## src/rtl/dmem_arbiter.sv

```systemverilog
`default_nettype none
// ============================================================================
//  Module   : dmem_arbiter
//  Purpose  : Shares the single-port data memory (synchronous write,
//             combinational read) between the CPU load/store port and the
//             DMA/loader port. Round-robin arbitration with an optional
//             bounded lock for bursts, registered read-data return and
//             rejection of misaligned accesses.
//  Ports    : clk, reset        - clock, synchronous active-high reset
//             cpu_* / dma_*     - requester ports (req/we/lock/addr/wdata in,
//                                 gnt/rvalid/rdata/err out)
//             mem_we/mem_a/mem_wd/mem_rd - data memory interface
//  Revision : 1.0 - initial release
// ============================================================================
module dmem_arbiter #(
    parameter int LOCK_MAX  = 4,     // 1..15 consecutive locked grants under contention
    parameter bit CPU_FIRST = 1'b1   // round-robin pointer after reset (1 = CPU favoured)
) (
    input  logic        clk,
    input  logic        reset,
    // CPU requester
    input  logic        cpu_req,
    input  logic        cpu_we,
    input  logic        cpu_lock,
    input  logic [31:0] cpu_addr,
    input  logic [31:0] cpu_wdata,
    output logic        cpu_gnt,
    output logic        cpu_rvalid,
    output logic [31:0] cpu_rdata,
    output logic        cpu_err,
    // DMA requester
    input  logic        dma_req,
    input  logic        dma_we,
    input  logic        dma_lock,
    input  logic [31:0] dma_addr,
    input  logic [31:0] dma_wdata,
    output logic        dma_gnt,
    output logic        dma_rvalid,
    output logic [31:0] dma_rdata,
    output logic        dma_err,
    // data memory
    output logic        mem_we,
    output logic [31:0] mem_a,
    output logic [31:0] mem_wd,
    input  logic [31:0] mem_rd
);

    localparam logic [1:0] c_IDLE     = 2'd0;
    localparam logic [1:0] c_OWN_CPU  = 2'd1;
    localparam logic [1:0] c_OWN_DMA  = 2'd2;
    localparam logic [3:0] c_LOCK_MAX = 4'(LOCK_MAX);

    logic [1:0]  r_state;
    logic [3:0]  r_cnt;       // consecutive grants held by the current lock owner
    logic        r_ptr;       // 1 = CPU wins a tie, 0 = DMA wins a tie
    logic [31:0] r_last_a;
    logic [31:0] r_last_wd;
    logic        r_cpu_rvalid;
    logic [31:0] r_cpu_rdata;
    logic        r_cpu_err;
    logic        r_dma_rvalid;
    logic [31:0] r_dma_rdata;
    logic        r_dma_err;

    logic        w_cpu_pick;
    logic        w_dma_pick;
    logic        w_cpu_gnt;
    logic        w_dma_gnt;
    logic        w_any_gnt;
    logic        w_lock_spent;
    logic [31:0] w_sel_a;
    logic [31:0] w_sel_wd;
    logic        w_sel_we;
    logic        w_sel_lock;
    logic        w_aligned;

    // Counter saturates at LOCK_MAX, so equality is enough to spot an
    // exhausted lock even when the owner keeps running uncontended.
    assign w_lock_spent = (r_cnt == c_LOCK_MAX);

    always_comb begin
        w_cpu_pick = 1'b0;
        w_dma_pick = 1'b0;
        case (r_state)
            c_OWN_CPU: begin
                if (cpu_req) begin
                    if (w_lock_spent && dma_req) w_dma_pick = 1'b1;
                    else                         w_cpu_pick = 1'b1;
                end else begin
                    w_dma_pick = dma_req;
                end
            end
            c_OWN_DMA: begin
                if (dma_req) begin
                    if (w_lock_spent && cpu_req) w_cpu_pick = 1'b1;
                    else                         w_dma_pick = 1'b1;
                end else begin
                    w_cpu_pick = cpu_req;
                end
            end
            default: begin
                w_cpu_pick = cpu_req & (~dma_req | r_ptr);
                w_dma_pick = dma_req & (~cpu_req | ~r_ptr);
            end
        endcase
    end

    // No grant is issued while reset is asserted, so nothing reaches memory
    // in the reset cycle and every grant output reads 0 during reset.
    assign w_cpu_gnt = w_cpu_pick & ~reset;
    assign w_dma_gnt = w_dma_pick & ~reset;
    assign w_any_gnt = w_cpu_gnt | w_dma_gnt;

    assign w_sel_a    = w_cpu_gnt ? cpu_addr  : dma_addr;
    assign w_sel_wd   = w_cpu_gnt ? cpu_wdata : dma_wdata;
    assign w_sel_we   = w_cpu_gnt ? cpu_we    : dma_we;
    assign w_sel_lock = w_cpu_gnt ? cpu_lock  : dma_lock;
    assign w_aligned  = (w_sel_a[1:0] == 2'b00);

    assign cpu_gnt = w_cpu_gnt;
    assign dma_gnt = w_dma_gnt;
    assign mem_a   = w_any_gnt ? w_sel_a  : r_last_a;
    assign mem_wd  = w_any_gnt ? w_sel_wd : r_last_wd;
    assign mem_we  = w_any_gnt & w_sel_we & w_aligned;

    always_ff @(posedge clk) begin
        if (reset) begin
            r_state      <= c_IDLE;
            r_cnt        <= 4'd0;
            r_ptr        <= CPU_FIRST;
            r_last_a     <= 32'd0;
            r_last_wd    <= 32'd0;
            r_cpu_rvalid <= 1'b0;
            r_cpu_rdata  <= 32'd0;
            r_cpu_err    <= 1'b0;
            r_dma_rvalid <= 1'b0;
            r_dma_rdata  <= 32'd0;
            r_dma_err    <= 1'b0;
        end else begin
            // ownership / lock counter
            if (w_any_gnt && w_sel_lock) begin
                if (w_cpu_gnt) begin
                    r_state <= c_OWN_CPU;
                    if (r_state != c_OWN_CPU) r_cnt <= 4'd1;
                    else if (!w_lock_spent)   r_cnt <= r_cnt + 4'd1;
                end else begin
                    r_state <= c_OWN_DMA;
                    if (r_state != c_OWN_DMA) r_cnt <= 4'd1;
                    else if (!w_lock_spent)   r_cnt <= r_cnt + 4'd1;
                end
            end else begin
                r_state <= c_IDLE;
                r_cnt   <= 4'd0;
            end

            // round-robin: favour the side that was not just served
            if (w_cpu_gnt)      r_ptr <= 1'b0;
            else if (w_dma_gnt) r_ptr <= 1'b1;

            if (w_any_gnt) begin
                r_last_a  <= w_sel_a;
                r_last_wd <= w_sel_wd;
            end

            // read return and misalignment report, one cycle after grant
            r_cpu_rvalid <= w_cpu_gnt & ~cpu_we & w_aligned;
            r_cpu_err    <= w_cpu_gnt & ~w_aligned;
            if (w_cpu_gnt && !cpu_we && w_aligned) r_cpu_rdata <= mem_rd;

            r_dma_rvalid <= w_dma_gnt & ~dma_we & w_aligned;
            r_dma_err    <= w_dma_gnt & ~w_aligned;
            if (w_dma_gnt && !dma_we && w_aligned) r_dma_rdata <= mem_rd;
        end
    end

    assign cpu_rvalid = r_cpu_rvalid;
    assign cpu_rdata  = r_cpu_rdata;
    assign cpu_err    = r_cpu_err;
    assign dma_rvalid = r_dma_rvalid;
    assign dma_rdata  = r_dma_rdata;
    assign dma_err    = r_dma_err;

endmodule
`default_nettype wire
```

## config.mk

```make
export PLATFORM = ihp-sg13g2
export DESIGN_NAME = dmem_arbiter
export DESIGN_NICKNAME = d
export VERILOG_FILES = /design/src/rtl/dmem_arbiter.sv
export SDC_FILE = /design/constraint.sdc
export NUM_CORES = 1
export LEC_CHECK = 0
export ABC_AREA = 1
export BUFFER_PORTS_ARGS = -buffer_cell sg13g2_buf_2
export CAP_MARGIN = 15
export CORE_ASPECT_RATIO = 0.8
export CORE_MARGIN = 22
export CORE_UTILIZATION = 40
export CTS_CLUSTER_SIZE = 5
export DETAILED_ROUTE_END_ITERATION = 8
export GPL_TIMING_DRIVEN = 0
export PLACE_DENSITY = 0.69
export SYNTH_ARGS = -nofsm -noshare
export SYNTH_HDL_FRONTEND = slang
export SYNTH_SLANG_ARGS = --single-unit
```

## constraint.sdc

```tcl
create_clock -name clk -period 1.2 [get_ports clk]
set_input_delay 0.18 -clock clk [delete_from_list [all_inputs] [get_ports clk]]
set_output_delay 0.18 -clock clk [all_outputs]
set_load 0.01 [all_outputs]
```

======== After elaboration in Yosys (flattened, before gate mapping) ========
Index checks and enable logic that the tools add are counted.
word-level totals
  input port bits ......................... 168
  flip-flop bits (word level) ............. 139
  word-level logic and storage cells ...... 75
  output and inout port bits .............. 135
operators by class
  muxes and demuxes ....................... 23
  eq/ne operators ......................... 5
  reductions and logical operators ........ 12
  bitwise gates (word level) .............. 23
  add/sub/neg operators ................... 1
operators with widths
  kind                                                                      number
  32-bit 2-to-1 mux                                                         4
  4-bit 2-to-1 mux                                                          4
  1-bit AND                                                                 12
  1-bit 2-to-1 mux                                                          12
  1-bit inverter                                                            8
  1-bit logical AND                                                         7
  4-bit by 1-bit adder with 4-bit output (second input constant)            1
  4-bit by 3-bit == test with 1-bit output (second input constant)          1
  1-bit case mux with 2 select lines                                        2
  1-bit bitwise OR                                                          3
  2-bit by 1-bit == test with 1-bit output (second input constant)          1
  2-bit == test (second input constant)                                     1
  1-bit zero test                                                           2
  2-bit zero test                                                           1
  2-bit 2-to-1 mux                                                          1
  2-bit by 1-bit inequality test with 1-bit output (second input constant)  1
  2-bit inequality test (second input constant)                             1
  2-bit nonzero test                                                        1
  2-bit OR reduction                                                        1

======== Longest topological paths before layout ========
Gate-level depths: netlist of the first run.
  word-level depth ........................ 10
  mapped depth ............................ 17
  gate-level depth less buffers ........... 13

======== Worst setup path after synthesis of the first run ========
No wires, ideal clock.
  path type ............................... reg-to-reg
  from .................................... reg r_cnt[0]
  to ...................................... reg r_dma_rdata[13], in the netlist dma_rdata[13]
  arrival time ............................ 1184 ps
  buffers on the path ..................... 4
  stages on the path, launching flop included .. 16
  library setup time ...................... 118 ps
  required time ........................... 1082 ps
  setup slack ............................. -102 ps
  period minus slack after synthesis ...... 1302 ps
  path through ............................ dfrbpq_1 nor2_2 nand3_1 nand2_2 nand3_1 buf_2 nand2_2 buf_8 nand2_1 nand2_2 inv_1 nor2_2 buf_8 buf_8 nand3_1 nor2b_1
between the ends
  cells in the longest elaborated chain, start to end .. 9
  elaborated cells on any way between the ends .. 19
  classes of those cells .................. 1 x eq/ne; 11 x mux; 2 x bitwise; 5 x reduce/logical
RTL lines
  what                                          line    source
  start, declared                               54      logic [3:0] r_cnt;
  start signal, assigned                        145     else if (!w_lock_spent) r_cnt <= r_cnt + 4'd1;
  start signal, assigned                        149     else if (!w_lock_spent) r_cnt <= r_cnt + 4'd1;
  4-bit by 3-bit == test with 1-bit output (*)  79      assign w_lock_spent = (r_cnt == c_LOCK_MAX);
  1-bit logical AND, on equally long branches   95, 87
  1-bit 2-to-1 mux, on equally long branches    95, 87
  1-bit 2-to-1 mux, on equally long branches    94, 86
  1-bit case mux with 2 select lines            84      case (r_state)
  1-bit AND                                     110     assign w_cpu_gnt = w_cpu_pick & ~reset;
  32-bit 2-to-1 mux                             114     assign w_sel_a = w_cpu_gnt ? cpu_addr : dma_addr;
  2-bit zero test                               118     assign w_aligned = (w_sel_a[1:0] == 2'b00);
  1-bit logical AND (*)                         172     if (w_dma_gnt && !dma_we && w_aligned) r_dma_rdata <= mem_rd;
  end signal, assigned                          172
  end, declared                                 62      logic [31:0] r_dma_rdata;
Every way passes the cells marked *; elsewhere a longest branch is shown, timed or not.
A chain may end at the register's enable or synchronous reset.

======== Final worst setup path of the first run ========
  from .................................... reg r_cnt[1]
  to ...................................... reg r_last_wd[16]
between the ends
  cells in the longest elaborated chain, start to end .. 8
  elaborated cells on any way between the ends .. 18
  classes of those cells .................. 1 x eq/ne; 12 x mux; 3 x bitwise; 2 x reduce/logical
RTL lines
  what                                                          line      source
  4-bit by 3-bit == test with 1-bit output (*)                  79
  1-bit logical AND, on equally long branches                   95, 87
  1-bit 2-to-1 mux, on equally long branches                    95, 87
  1-bit 2-to-1 mux, on equally long branches                    94, 86
  1-bit case mux with 2 select lines                            84
  1-bit AND, on equally long branches                           110, 111
  32-bit 2-to-1 mux / 1-bit bitwise OR (equally long branches)  115, 112
  32-bit 2-to-1 mux (*)                                         -
  end signal, assigned                                          162       r_last_wd <= w_sel_wd;
  end, declared                                                 57        logic [31:0] r_last_wd;
Marked as above.

==> impl_metrics.sql, run 1 <==
INSERT INTO impl_metrics (metric_group, metric, value, unit) VALUES
('hold_path', 'min_from', 'cpu_wdata[22]', ''),
('place', 'hpwl', '33330', 'µm'),
('timing', 'worst_slack', '-799.1', 'ps'),
('critical_path', 'worstPathArrival', '2240', 'ps'),
('place', 'pre_cts_slack', '-860.0', 'ps'),
('die', 'initial_util', '40.74', '%'),
('place', 'globalplace.congestion', '0.5965', ''),
('synth', 'synth.cell_area', '13670', 'µm²'),
('status', 'run_status', 'finished with violations', ''),
('pwr', 'power.ir.vdd_worst', '0.01364', 'V'),
('timing', 'setup_viol', '204', ''),
('routing', 'drt-initial-drc-count', '684', ''),
('synth', 'synth_top_area_share', '49.82', '%'),
('timing', 'timing.max_slew.rel_slack', '89.19', '%'),
('pwr', 'power.internal', '11770', 'µW'),
('die', 'dieArea', '52470', 'µm²'),
('routing', 'wire_per_inst', '27.92', 'µm'),
('die', 'floorplan.die.width', '250.7', 'µm'),
('synth', 'postSynthCellCount', '948', ''),
('routing', 'length_of_routed_metal3_wiring', '20410', 'µm'),
('critical_path', 'worstSetupEndpointType', 'flip-flop', ''),
('final_layout', 'layout.cells.most_common_list', 'sg13g2_buf_2, sg13g2_buf_1, sg13g2_tiehi', ''),
('pwr', 'p_sw', '2915', 'µW'),
('grt', 'grt_first_pass_wirelength', '69290', 'µm'),
('hold_path', 'hold_path.class', 'in -> reg', ''),
('routing', 'detail_route.first_pass.iterations', '4', ''),
('pwr', 'static-leakage-power', '0.8288', 'µW'),
('pwr', 'pwr-share-clk', '39.1', '%'),
('pwr', 'pwr_density_cell', '613.8', 'nW/µm²'),
('critical_path', 'cp.required', '1440', 'ps'),
('critical_path', 'biggest_fanout_along_the_worst_timing_path', '8', ''),
('synth', 'yosysWarnings', '1', ''),
('synth', 'syn_area_per_cell', '14.42', 'µm²'),
('synth', 'synthDistinctLibCells', '23', ''),
('routing', 'routed_wirelength', '48980', 'µm'),
('critical_path', 'worst_r2r_startpoint', 'r_cnt[1]', ''),
('die', 'floorplan.rows', '43', ''),
('cts', 'clk_latency', '370', 'ps'),
('grt', 'antenna_found_initial', '0', ''),
('pwr', 'sw_frac_of_total', '19.85', '%'),
('timing', 'fin_skew', '10.48', 'ps'),
('routing', 'metal2_length', '25340', 'µm'),
('die', 'die-height', '209.3', 'µm'),
('final_layout', 'diodes', '0', ''),
('routing', 'dr_total_vias', '9226', ''),
('cts', 'ctsLongestPathBuffers', '3', ''),
('cts', 'htree_num_levels', '5', ''),
('final_layout', 'fraction_of_final_layout_cells_sized_beyond_drive_strength_1', '34.21', '%'),
('synth', 'synth_seq_area_share', '49.82', '%'),
('synth', 'synth.ff_latch_count', '139', ''),
('final_layout', 'fillerInstances', '1509', ''),
('cts', 'clk_transition_reported_paths', '30', 'ps'),
('status', 'failed_checks', 'max-fanout violations, negative setup slack', ''),
('timing', 'number_of_max_fanout_violations_in_the_final_report', '1', ''),
('place', 'postPlaceCellArea', '17980', 'µm²'),
('cts', 'ctsRootBufferMaster', 'sg13g2_buf_8', ''),
('routing', 'drt_drc_violations_left', '0', ''),
('timing', 'number_of_max_slew_violations_in_the_final_report', '0', ''),
('timing', 'hold_viol', '0', ''),
('cts', 'cts_tree', 'built', ''),
('pwr', 'power.sequential.fraction', '44.9', '%'),
('grt', 'global_route.overflow_total', '0', ''),
('synth', 'synth.top_cells.by_area', 'sg13g2_dfrbpq_1, sg13g2_nor2b_1, sg13g2_nand2_1, sg13g2_nor2_1, sg13g2_a221oi_1', ''),
('cts', 'cts_inserted_buffers', '49', ''),
('routing', 'via_per_inst', '5.260', ''),
('grt', 'global_route.usage.total', '11.76', '%'),
('timing', 'final.period_utilization', '166.6', '%'),
('die', 'floorplan.io_pins', '303', ''),
('critical_path', 'critPathKind', 'reg -> reg', ''),
('grt', 'via_count_of_the_first_global_routing_pass', '9248', ''),
('place', 'io_buffer_count', '301', '');
## logic make-up after synthesis
group	count (synthesis)	synth area share, %
xor gates and xnor gates	2	0.2124
AOI/OAI and AO/OA	69	7.102
other	1	0.05310
buffers and inverters	184	9.651
DFF	139	49.82
and+or+nand+nor	553	33.16
## layer usage
layer	share of wire (%)	GRT usage, %
Metal2	52	28.62
Metal3	42	18.12
Metal4	6.6	1.499
Metal5	0.0082	0
## registers in the layout, indices dropped and copies added, names as in the netlist
register	flops
cpu_err	1
cpu_rdata	32
cpu_rvalid	1
dma_err	1
dma_rdata	32
dma_rvalid	1
r_cnt	4
r_last_a	32
r_last_wd	32
r_ptr	1
r_state	2
## final cells by class
cell class	instances	area, µm²	share of cell area, %
Clock buffer	49	1504	6.287
Sequential cell	139	6813	28.48
Clock inverter	11	59.88	0.2503
Multi-Input combinational cell	624	5978	24.99
Buffer	72	1283	5.362
Inverter	111	622.3	2.601
Tie cell	139	1009	4.217
Timing Repair Buffer	609	6655	27.82
## cells in the mapped netlist, drive strengths merged
library cell	instances
dfrbpq	139
nor3	63
o21ai	3
tiehi	1
inv	111
a21o	2
nand3	71
nor4	1
nand2b	4
nand3b	1
a21oi	2
xnor2	2
nor2	140
nor2b	129
nand2	144
a221oi	62
buf	73
## power groups by stage
| stage | sequential (µW) | combinational (µW) | clock (µW) |
|---|---|---|---|
| 6_report | 6600 | 2340 | 5740 |
| 5_1_grt | 6600 | 2520 | 5990 |
| 4_1_cts | 6590 | 2110 | 5760 |
| 3_5_place_dp | 6640 | 1470 | 0 |
| 3_3_place_gp | 6640 | 1380 | 0 |
| 2_1_floorplan | 6640 | 749 | 0 |
## worst paths after layout
path	depth (start not counted)	slack, ps	end
worst max-delay path	19	-800	r_last_wd[16]
worst min-delay path	3	20	r_last_wd[22]
worst max register to register	19	-800	r_last_wd[16]
worst min register to register	4	340	cpu_rdata[18]
## worst max-delay path, cell delays in order, from the launching register on
cell             delay (ps)
sg13g2_dfrbpq_2         190
sg13g2_nor2_2            90
sg13g2_nand3_1          150
sg13g2_nand2_2           60
sg13g2_nand3_1           80
sg13g2_buf_2            100
sg13g2_buf_8             80
sg13g2_buf_16            80
sg13g2_buf_2            100
sg13g2_buf_8             90
sg13g2_a221oi_1         190
sg13g2_buf_1            120
sg13g2_buf_1             70
sg13g2_buf_1             60
sg13g2_buf_1             60
sg13g2_buf_1             60
sg13g2_buf_1             90
sg13g2_buf_1            100
sg13g2_buf_1             80
sg13g2_nor3_1            30
## stage by stage
| stage | util (%) | instances | total power (µW) | TNS [ps] | hold slack [ps] |
|---|---|---|---|---|---|
| final | 71.31 | 1754 | 14690 | -114160 | 19.43 |
| after CTS | 69.64 | 1776 | 14460 | -93290 | 0.3158 |
| after global placement | 52.11 | 1387 | 8021 | -50560 | 324.4 |
| after global routing | 71.31 | 1754 | 15120 | -137860 | 3.577 |
| after detailed placement | 53.58 | 1455 | 8111 | -129360 | 330.2 |
| after floorplan | - | 1086 | 7389 | -4965 | 282.9 |
## repair_timing
action / 4_1_cts / 5_1_grt
endpoints found under the hold margin: 34 / 11
hold buffers: 34 / 11
cloned: 0 / 0
gates resized for setup: 226 / 107
setup buffers: 228 / 53
setup endpoints to repair: 200 / 204
pin swaps: 81 / 52
No activity file was read; power rests on OpenSTA's default activity.
==> run 2: changes to the inputs <==
Settings changed: TNS_END_PERCENT set to 50.
==> impl_metrics.sql, run 2 (synthesis gave the netlist of run 1 again) <==
INSERT INTO impl_metrics (metric_group, metric, value, unit) VALUES
('place', 'placed_cells', '1455', ''),
('timing', 'worst_slack', '-725.5', 'ps'),
('routing', 'drt-initial-drc-count', '628', ''),
('routing', 'metal2_length', '24380', 'µm'),
('die', 'floorplan.rows', '43', ''),
('critical_path', 'crit_path_cell_trace', 'nand2b_1 -> nand3_1 -> nand3_1 -> buf_2 -> buf_8 -> buf_4 -> buf_8 -> buf_16 -> a221oi_1 -> buf_1 -> nor2_1 -> buf_2', ''),
('final_layout', 'layout_commonest_cell', 'sg13g2_buf_2', ''),
('die', 'die-height', '209.3', 'µm'),
('timing', 'fin_skew', '6.638', 'ps'),
('timing', 'hold_viol', '0', ''),
('die', 'floorplan.die.width', '250.7', 'µm'),
('hold_path', 'holdPathStages', '3', ''),
('cts', 'clk_latency', '370', 'ps'),
('critical_path', 'worstPathArrival', '1750', 'ps'),
('cts', 'cts.sinks', '139', ''),
('routing', 'wire_per_inst', '27.11', 'µm'),
('pwr', 'power.ir.vdd_worst', '0.01885', 'V'),
('die', 'initial_util', '40.74', '%'),
('critical_path', 'worst_r2r_startpoint', 'r_state[1]', ''),
('status', 'failed_checks', 'max-fanout violations, negative setup slack', ''),
('die', 'dieArea', '52470', 'µm²'),
('cts', 'ctsRootBufferMaster', 'sg13g2_buf_8', ''),
('critical_path', 'cp.required', '1020', 'ps'),
('final_layout', 'area_growth', '72.31', '%'),
('grt', 'global_route.usage.total', '11.26', '%'),
('timing', 'number_of_max_fanout_violations_in_the_final_report', '1', ''),
('critical_path', 'worst_setup_path_start_kind', 'flip-flop', ''),
('critical_path', 'cp_slowest_cell', 'sg13g2_a221oi_1', ''),
('critical_path', 'biggest_fanout_along_the_worst_timing_path', '8', ''),
('timing', 'timing.max_slew.rel_slack', '89.20', '%'),
('grt', 'antenna_found_initial', '0', ''),
('cts', 'cts_tree', 'built', ''),
('hold_path', 'min_from', 'cpu_wdata[31]', ''),
('final_layout', 'nets', '1870', ''),
('grt', 'global_route.overflow_total', '0', ''),
('grt', 'grt_first_pass_wirelength', '66720', 'µm'),
('timing', 'worst_slew_pin_slew', '270.9', 'ps'),
('die', 'floorplan.io_pins', '303', ''),
('timing', 'finalHoldWorstSlack', '31.36', 'ps'),
('routing', 'route.antenna.remaining_nets', '0', ''),
('grt', 'via_count_of_the_first_global_routing_pass', '9003', ''),
('timing', 'grt_setup_unrepaired', 'yes', ''),
('place', 'hpwl', '32850', 'µm'),
('final_layout', 'layout.core_utilization', '70.20', '%'),
('cts', 'ctsLongestPathBuffers', '3', ''),
('cts', 'clk_transition_reported_paths', '30', 'ps'),
('critical_path', 'cp_num_buf_inv', '7', ''),
('routing', 'length_of_routed_metal3_wiring', '19360', 'µm'),
('timing', 'min_period', '1925', 'ps'),
('critical_path', 'crit_path_max_incr_delay', '200', 'ps'),
('cts', 'htree_num_levels', '5', ''),
('cts', 'cts_inserted_buffers', '49', ''),
('critical_path', 'worstSetupEndpointType', 'output port', ''),
('routing', 'total_length_of_routed_metal4_wires', '2648', 'µm'),
('final_layout', 'layout.cells.most_common_list', 'sg13g2_buf_2, sg13g2_buf_1, sg13g2_tiehi', ''),
('critical_path', 'critical_path.top_delay_family', 'buffers and inverters', ''),
('timing', 'number_of_max_slew_violations_in_the_final_report', '0', ''),
('hold_path', 'hold_path.class', 'in -> reg', ''),
('timing', 'max_freq', '519.3', 'MHz'),
('status', 'run_status', 'finished with violations', ''),
('die', 'core_area', '33550', 'µm²'),
('critical_path', 'critPathKind', 'reg -> out', ''),
('grt', 'maximum_number_of_pins_on_one_net_before_global_route_repair', '17', ''),
('die', 'taps', '0', ''),
('critical_path', 'worstRegToRegCells', '22', ''),
('timing', 'final.period_utilization', '160.5', '%'),
('routing', 'routed_wirelength', '46390', 'µm'),
('final_layout', 'fraction_of_final_layout_cells_sized_beyond_drive_strength_1', '33.61', '%'),
('pwr', 'pwr_density_cell', '621.4', 'nW/µm²'),
('routing', 'dr_total_vias', '8861', ''),
('final_layout', 'diodes', '0', ''),
('place', 'globalplace.congestion', '0.5980', ''),
('pwr', 'static-leakage-power', '0.8412', 'µW'),
('routing', 'detail_route.first_pass.iterations', '4', ''),
('place', 'io_buffer_count', '301', ''),
('hold_path', 'hold-path-endpoint', 'r_last_wd[31]', ''),
('critical_path', 'timing.rr.end', 'r_last_wd[24]', ''),
('critical_path', 'reg2reg_slack', '-670', 'ps'),
('pwr', 'post-layout-total-power', '14630', 'µW'),
('job', 'max_cap_viol_count', '0', ''),
('timing', 'fin_tns_setup', '-92970', 'ps'),
('critical_path', 'setup.worst_path.start', 'r_state[1]', ''),
('routing', 'via_per_inst', '5.179', ''),
('timing', 'setup_viol', '203', ''),
('routing', 'drt_drc_violations_left', '0', ''),
('final_layout', 'post_layout_nonfiller_instances', '1711', '');
==> run 2: changes by cell type in the layout (fill, tap and decap cells not counted), moves of 4 or more <==
| cell | delta |
|---|---|
| sg13g2_buf_2 | -21 |
| sg13g2_nor2_1 | +19 |
| sg13g2_nor2_2 | -19 |
| sg13g2_dlygate4sd3_1 | -14 |
| sg13g2_nand2_1 | -14 |
| sg13g2_nand2_2 | +14 |
| sg13g2_buf_1 | -11 |
| sg13g2_buf_8 | +5 |
| sg13g2_buf_4 | -4 |
==> run 2: final cells by class <==
type / count / area (µm²)
timing repair buffer: 568 / 6320
multi-input combinational: 624 / 5953
tie: 139 / 1009
fill: 1587 / 9997
inverter: 111 / 624.2
sequential: 139 / 6811
clock inverter: 11 / 59.88
buffer: 70 / 1270
clock buffer: 49 / 1504
==> run 2: tightest hold or removal path, cell delays in order <==
cell and delay (ps):
sg13g2_buf_2 70, sg13g2_nor2_2 70, sg13g2_nor3_1 50
==> run 2: where the power goes <==
part           switching (µW)  total, µW  internal (µW)
clock                    1770       5750           3980
sequential               47.3       6600           6550
combinational            1060       2290           1230
total                    2880      14600          11800
==> run 2: how the worst max path moves through the flow <==
stage / endpoint / slack, ps / cells after the start
final: mem_wd[1] / -730 / 12
after global routing: mem_wd[28] / -860 / 13
after CTS: mem_wd[22] / -670 / 13
after detailed placement: mem_wd[28] / -900 / 12
after global placement: mem_wd[3] / -440 / 9
after floorplan: cpu_rdata[10] / -90 / 15
==> run 2: per-layer routing <==
layer	share of wire (%)	vias to the layer above	GRT usage [%]
Metal5	0	-	0
Metal1	-	4554	-
Metal3	42	300	17.32
Metal2	53	4007	28.02
Metal4	5.7	0	0.8649
==> run 2: timing repair <==
| item | in CTS | in global routing |
|---|---|---|
| resized for setup | 244 | 90 |
| setup buffers | 184 | 55 |
| endpoints found under the hold margin | 28 | 3 |
| hold buffers | 28 | 3 |
| endpoints found under the setup margin | 201 | 203 |
| pin swaps | 73 | 60 |
==> run 2: stage by stage <==
stage / cell area (µm²) / worst slack [ps]
floorplan: 14730 / -91.79
global placement: 17460 / -440.4
detailed placement: 17950 / -903.2
CTS: 23030 / -674.9
global route: 23550 / -863.3
finish: 23550 / -725.5
==> run 3: changes to the inputs <==
--- a/config.mk
+++ b/config.mk
@@ -17,2 +17,3 @@
 export PLACE_DENSITY = 0.69
+export SKIP_LAST_GASP = 1
 export SYNTH_ARGS = -nofsm -noshare
==> constraint.sdc (replaced) <==
create_clock -name clk -period 1.2 [get_ports clk]
set_input_delay 0.24 -clock clk [delete_from_list [all_inputs] [get_ports clk]]
set_output_delay 0.24 -clock clk [all_outputs]
set_load 0.01 [all_outputs]
==> impl_metrics.sql, run 3 (synthesis gave the netlist of run 1 again) <==
INSERT INTO impl_metrics (metric_group, metric, value, unit) VALUES
('critical_path', 'critPathKind', 'reg -> out', ''),
('critical_path', 'worstSetupPathDepth', '14', ''),
('timing', 'worst_slack', '-804.7', 'ps'),
('cts', 'cts_tree', 'built', ''),
('pwr', 'power.ir.vdd_worst', '0.01428', 'V'),
('timing', 'setup_viol', '201', ''),
('routing', 'routed_wirelength', '43020', 'µm'),
('critical_path', 'crit_path_max_incr_delay', '180', 'ps'),
('pwr', 'static-leakage-power', '0.9013', 'µW'),
('timing', 'hold_viol', '0', ''),
('status', 'run_status', 'finished with violations', ''),
('die', 'dieArea', '52470', 'µm²'),
('cts', 'clk_transition_reported_paths', '30', 'ps'),
('pwr', 'pwr-share-clk', '40.1', '%'),
('die', 'initial_util', '40.74', '%'),
('routing', 'length_of_routed_metal3_wiring', '18400', 'µm'),
('die', 'core_area', '33550', 'µm²'),
('grt', 'via_count_of_the_first_global_routing_pass', '8603', ''),
('routing', 'drt_drc_violations_left', '0', ''),
('timing', 'final.period_utilization', '167.1', '%'),
('final_layout', 'fillerInstances', '1770', ''),
('timing', 'min_period', '2005', 'ps'),
('pwr', 'power.sequential.fraction', '46.2', '%'),
('critical_path', 'timing.rr.end', 'r_last_wd[13]', ''),
('timing', 'fin_skew', '6.952', 'ps'),
('cts', 'htree_num_levels', '5', ''),
('cts', 'ctsRootBufferMaster', 'sg13g2_buf_8', ''),
('job', 'max_cap_viol_count', '0', ''),
('cts', 'ctsLongestPathBuffers', '3', ''),
('critical_path', 'reg2reg_slack', '-760', 'ps'),
('timing', 'number_of_max_slew_violations_in_the_final_report', '0', ''),
('critical_path', 'worstSetupEndpointType', 'output port', ''),
('die', 'die-height', '209.3', 'µm'),
('place', 'io_buffer_count', '301', ''),
('pwr', 'combinationalPowerShare', '13.7', '%'),
('final_layout', 'nets', '1800', ''),
('status', 'failed_checks', 'max-fanout violations, negative setup slack', ''),
('routing', 'total_length_of_routed_metal4_wires', '1491', 'µm'),
('die', 'floorplan.rows', '43', ''),
('critical_path', 'worstRegToRegCells', '25', ''),
('routing', 'route.antenna.remaining_nets', '0', ''),
('critical_path', 'worst_setup_path_start_kind', 'flip-flop', ''),
('critical_path', 'critical_path.top_delay_family', 'buffers and inverters', ''),
('critical_path', 'cp_num_buf_inv', '8', ''),
('cts', 'clk_latency', '370', 'ps'),
('timing', 'grt_setup_unrepaired', 'yes', ''),
('hold_path', 'hold_path.class', 'in -> reg', ''),
('critical_path', 'crit_path_cell_trace', 'inv_2 -> nor2_2 -> nand3_1 -> nand2_2 -> nand3_1 -> buf_2 -> buf_8 -> buf_16 -> buf_8 -> buf_8 -> a221oi_1 -> buf_1 -> nor2_1 -> buf_2', ''),
('final_layout', 'fraction_of_final_layout_cells_sized_beyond_drive_strength_1', '31.93', '%'),
('final_layout', 'layout.core_utilization', '64.83', '%'),
('critical_path', 'setup.worst_path.start', 'r_cnt[2]', ''),
('die', 'taps', '0', ''),
('critical_path', 'worstPathArrival', '1760', 'ps'),
('grt', 'maximum_number_of_pins_on_one_net_before_global_route_repair', '17', ''),
('final_layout', 'regArea', '6813', 'µm²'),
('critical_path', 'biggest_fanout_along_the_worst_timing_path', '8', ''),
('final_layout', 'final_cell_area', '21750', 'µm²'),
('place', 'globalplace.congestion', '0.5821', ''),
('grt', 'global_route.overflow_total', '0', ''),
('final_layout', 'diodes', '0', ''),
('routing', 'via_per_inst', '5.024', ''),
('place', 'hpwl', '33090', 'µm'),
('routing', 'detail_route.first_pass.iterations', '4', ''),
('pwr', 'sw_frac_of_total', '19.29', '%'),
('cts', 'cts_inserted_buffers', '49', ''),
('final_layout', 'layout.cells.most_common_list', 'sg13g2_buf_2, sg13g2_buf_1, sg13g2_tiehi', ''),
('place', 'pre_cts_slack', '-944.9', 'ps'),
('final_layout', 'area_growth', '59.13', '%'),
('routing', 'metal2_length', '23140', 'µm'),
('grt', 'antenna_found_initial', '0', ''),
('routing', 'drt-initial-drc-count', '438', ''),
('cts', 'cts-hold-fix-buffers', '0', ''),
('routing', 'wire_per_inst', '26.22', 'µm'),
('timing', 'timing.max_slew.rel_slack', '91.18', '%'),
('cts', 'cts.sinks', '139', ''),
('grt', 'grt_first_pass_wirelength', '63450', 'µm'),
('timing', 'number_of_max_fanout_violations_in_the_final_report', '1', ''),
('critical_path', 'cpMostUsedCell', 'sg13g2_buf_8', ''),
('pwr', 'post-layout-total-power', '14270', 'µW'),
('pwr', 'pwr_density_cell', '656.2', 'nW/µm²'),
('critical_path', 'endpoint', 'mem_wd[22]', ''),
('critical_path', 'cp_slowest_cell', 'sg13g2_dfrbpq_1', ''),
('final_layout', 'multi_input_comb_area', '5786', 'µm²'),
('grt', 'global_route.usage.total', '10.78', '%'),
('critical_path', 'worst_r2r_startpoint', 'r_cnt[2]', ''),
('die', 'floorplan.die.width', '250.7', 'µm'),
('pwr', 'power.internal', '11520', 'µW'),
('place', 'postPlaceCellArea', '17930', 'µm²'),
('final_layout', 'layout_commonest_cell', 'sg13g2_buf_2', ''),
('routing', 'dr_total_vias', '8245', ''),
('timing', 'max_freq', '498.8', 'MHz'),
('pwr', 'p_sw', '2753', 'µW'),
('die', 'floorplan.io_pins', '303', ''),
('timing', 'worst_slew_pin_slew', '221.2', 'ps'),
('critical_path', 'cp.required', '960', 'ps');
==> run 3: changes by cell type in the layout (fill, tap and decap cells not counted), sizes merged <==
cell and change:
dlygate4sd3 -31, buf -39
==> run 3: metrics by stage <==
stage	instances	TNS (ps)	hold WS, ps
3_5_place_dp	1455	-137850	324.5
3_3_place_gp	1387	-63400	325.2
5_1_grt	1641	-125190	24.48
2_1_floorplan	1086	-11590	306.8
6_report	1641	-101270	47.25
4_1_cts	1653	-96100	26.41
==> run 3: what timing repair did <==
| item | CTS | global route |
|---|---|---|
| resized for setup | 187 | 37 |
| pin swaps | 55 | 37 |
| setup endpoints to repair | 200 | 203 |
| setup buffers | 139 | 32 |
==> run 3: worst min path at each step <==
stage                  start         end  slack (ps)  cells past startpoint
floorplan           r_cnt[1]    r_cnt[1]         310                      2
global placement    r_cnt[1]    r_cnt[1]         330                      2
detailed placement  r_cnt[3]    r_cnt[3]         320                      2
CTS                 dma_lock  r_state[1]          30                      3
global route        dma_lock  r_state[1]          20                      3
finish              dma_lock  r_state[1]          50                      3
==> run 3: routing by layer <==
layer | global-route usage (%) | share of wire, %
Metal4 | 0.5025 | 3.5
Metal3 | 16.84 | 43
Metal2 | 26.81 | 54
Metal5 | 0 | 0
==> run 3: power by group through the flow <==
| stage | logic [µW] | clock network, µW | registers [µW] |
|---|---|---|---|
| after CTS | 1890 | 5760 | 6590 |
| after floorplan | 736 | 0 | 6640 |
| after global placement | 1360 | 0 | 6640 |
| after global routing | 2130 | 5960 | 6600 |
| after detailed placement | 1440 | 0 | 6640 |
| final | 1950 | 5720 | 6600 |
==> run 3: worst reg2reg max path, stage delays in order, from the launching register on <==
cell,delay (ps)
sg13g2_dfrbpq_1,180
sg13g2_inv_2,40
sg13g2_nor2_2,70
sg13g2_nand2_1,70
sg13g2_nand2_1,50
sg13g2_nand2_2,60
sg13g2_nand2_1,40
sg13g2_nand2_1,60
sg13g2_nand2_2,50
sg13g2_buf_8,80
sg13g2_buf_16,80
sg13g2_buf_8,80
sg13g2_buf_8,80
sg13g2_nor2b_2,30
sg13g2_a221oi_1,100
sg13g2_buf_1,100
sg13g2_buf_1,80
sg13g2_buf_1,70
sg13g2_buf_1,70
sg13g2_buf_1,70
sg13g2_buf_1,70
sg13g2_buf_1,60
sg13g2_buf_1,70
sg13g2_buf_1,70
sg13g2_buf_1,80
sg13g2_nor3_2,30
==> run 3: area by class of cell <==
| type | instances | share of cell area, % |
|---|---|---|
| buffer | 72 | 5.197 |
| clock buffer | 49 | 6.916 |
| clock inverter | 11 | 0.2753 |
| inverter | 111 | 2.795 |
| multi-input combinational | 624 | 26.60 |
| sequential | 139 | 31.33 |
| tie | 139 | 4.638 |
| timing repair buffer | 496 | 22.25 |
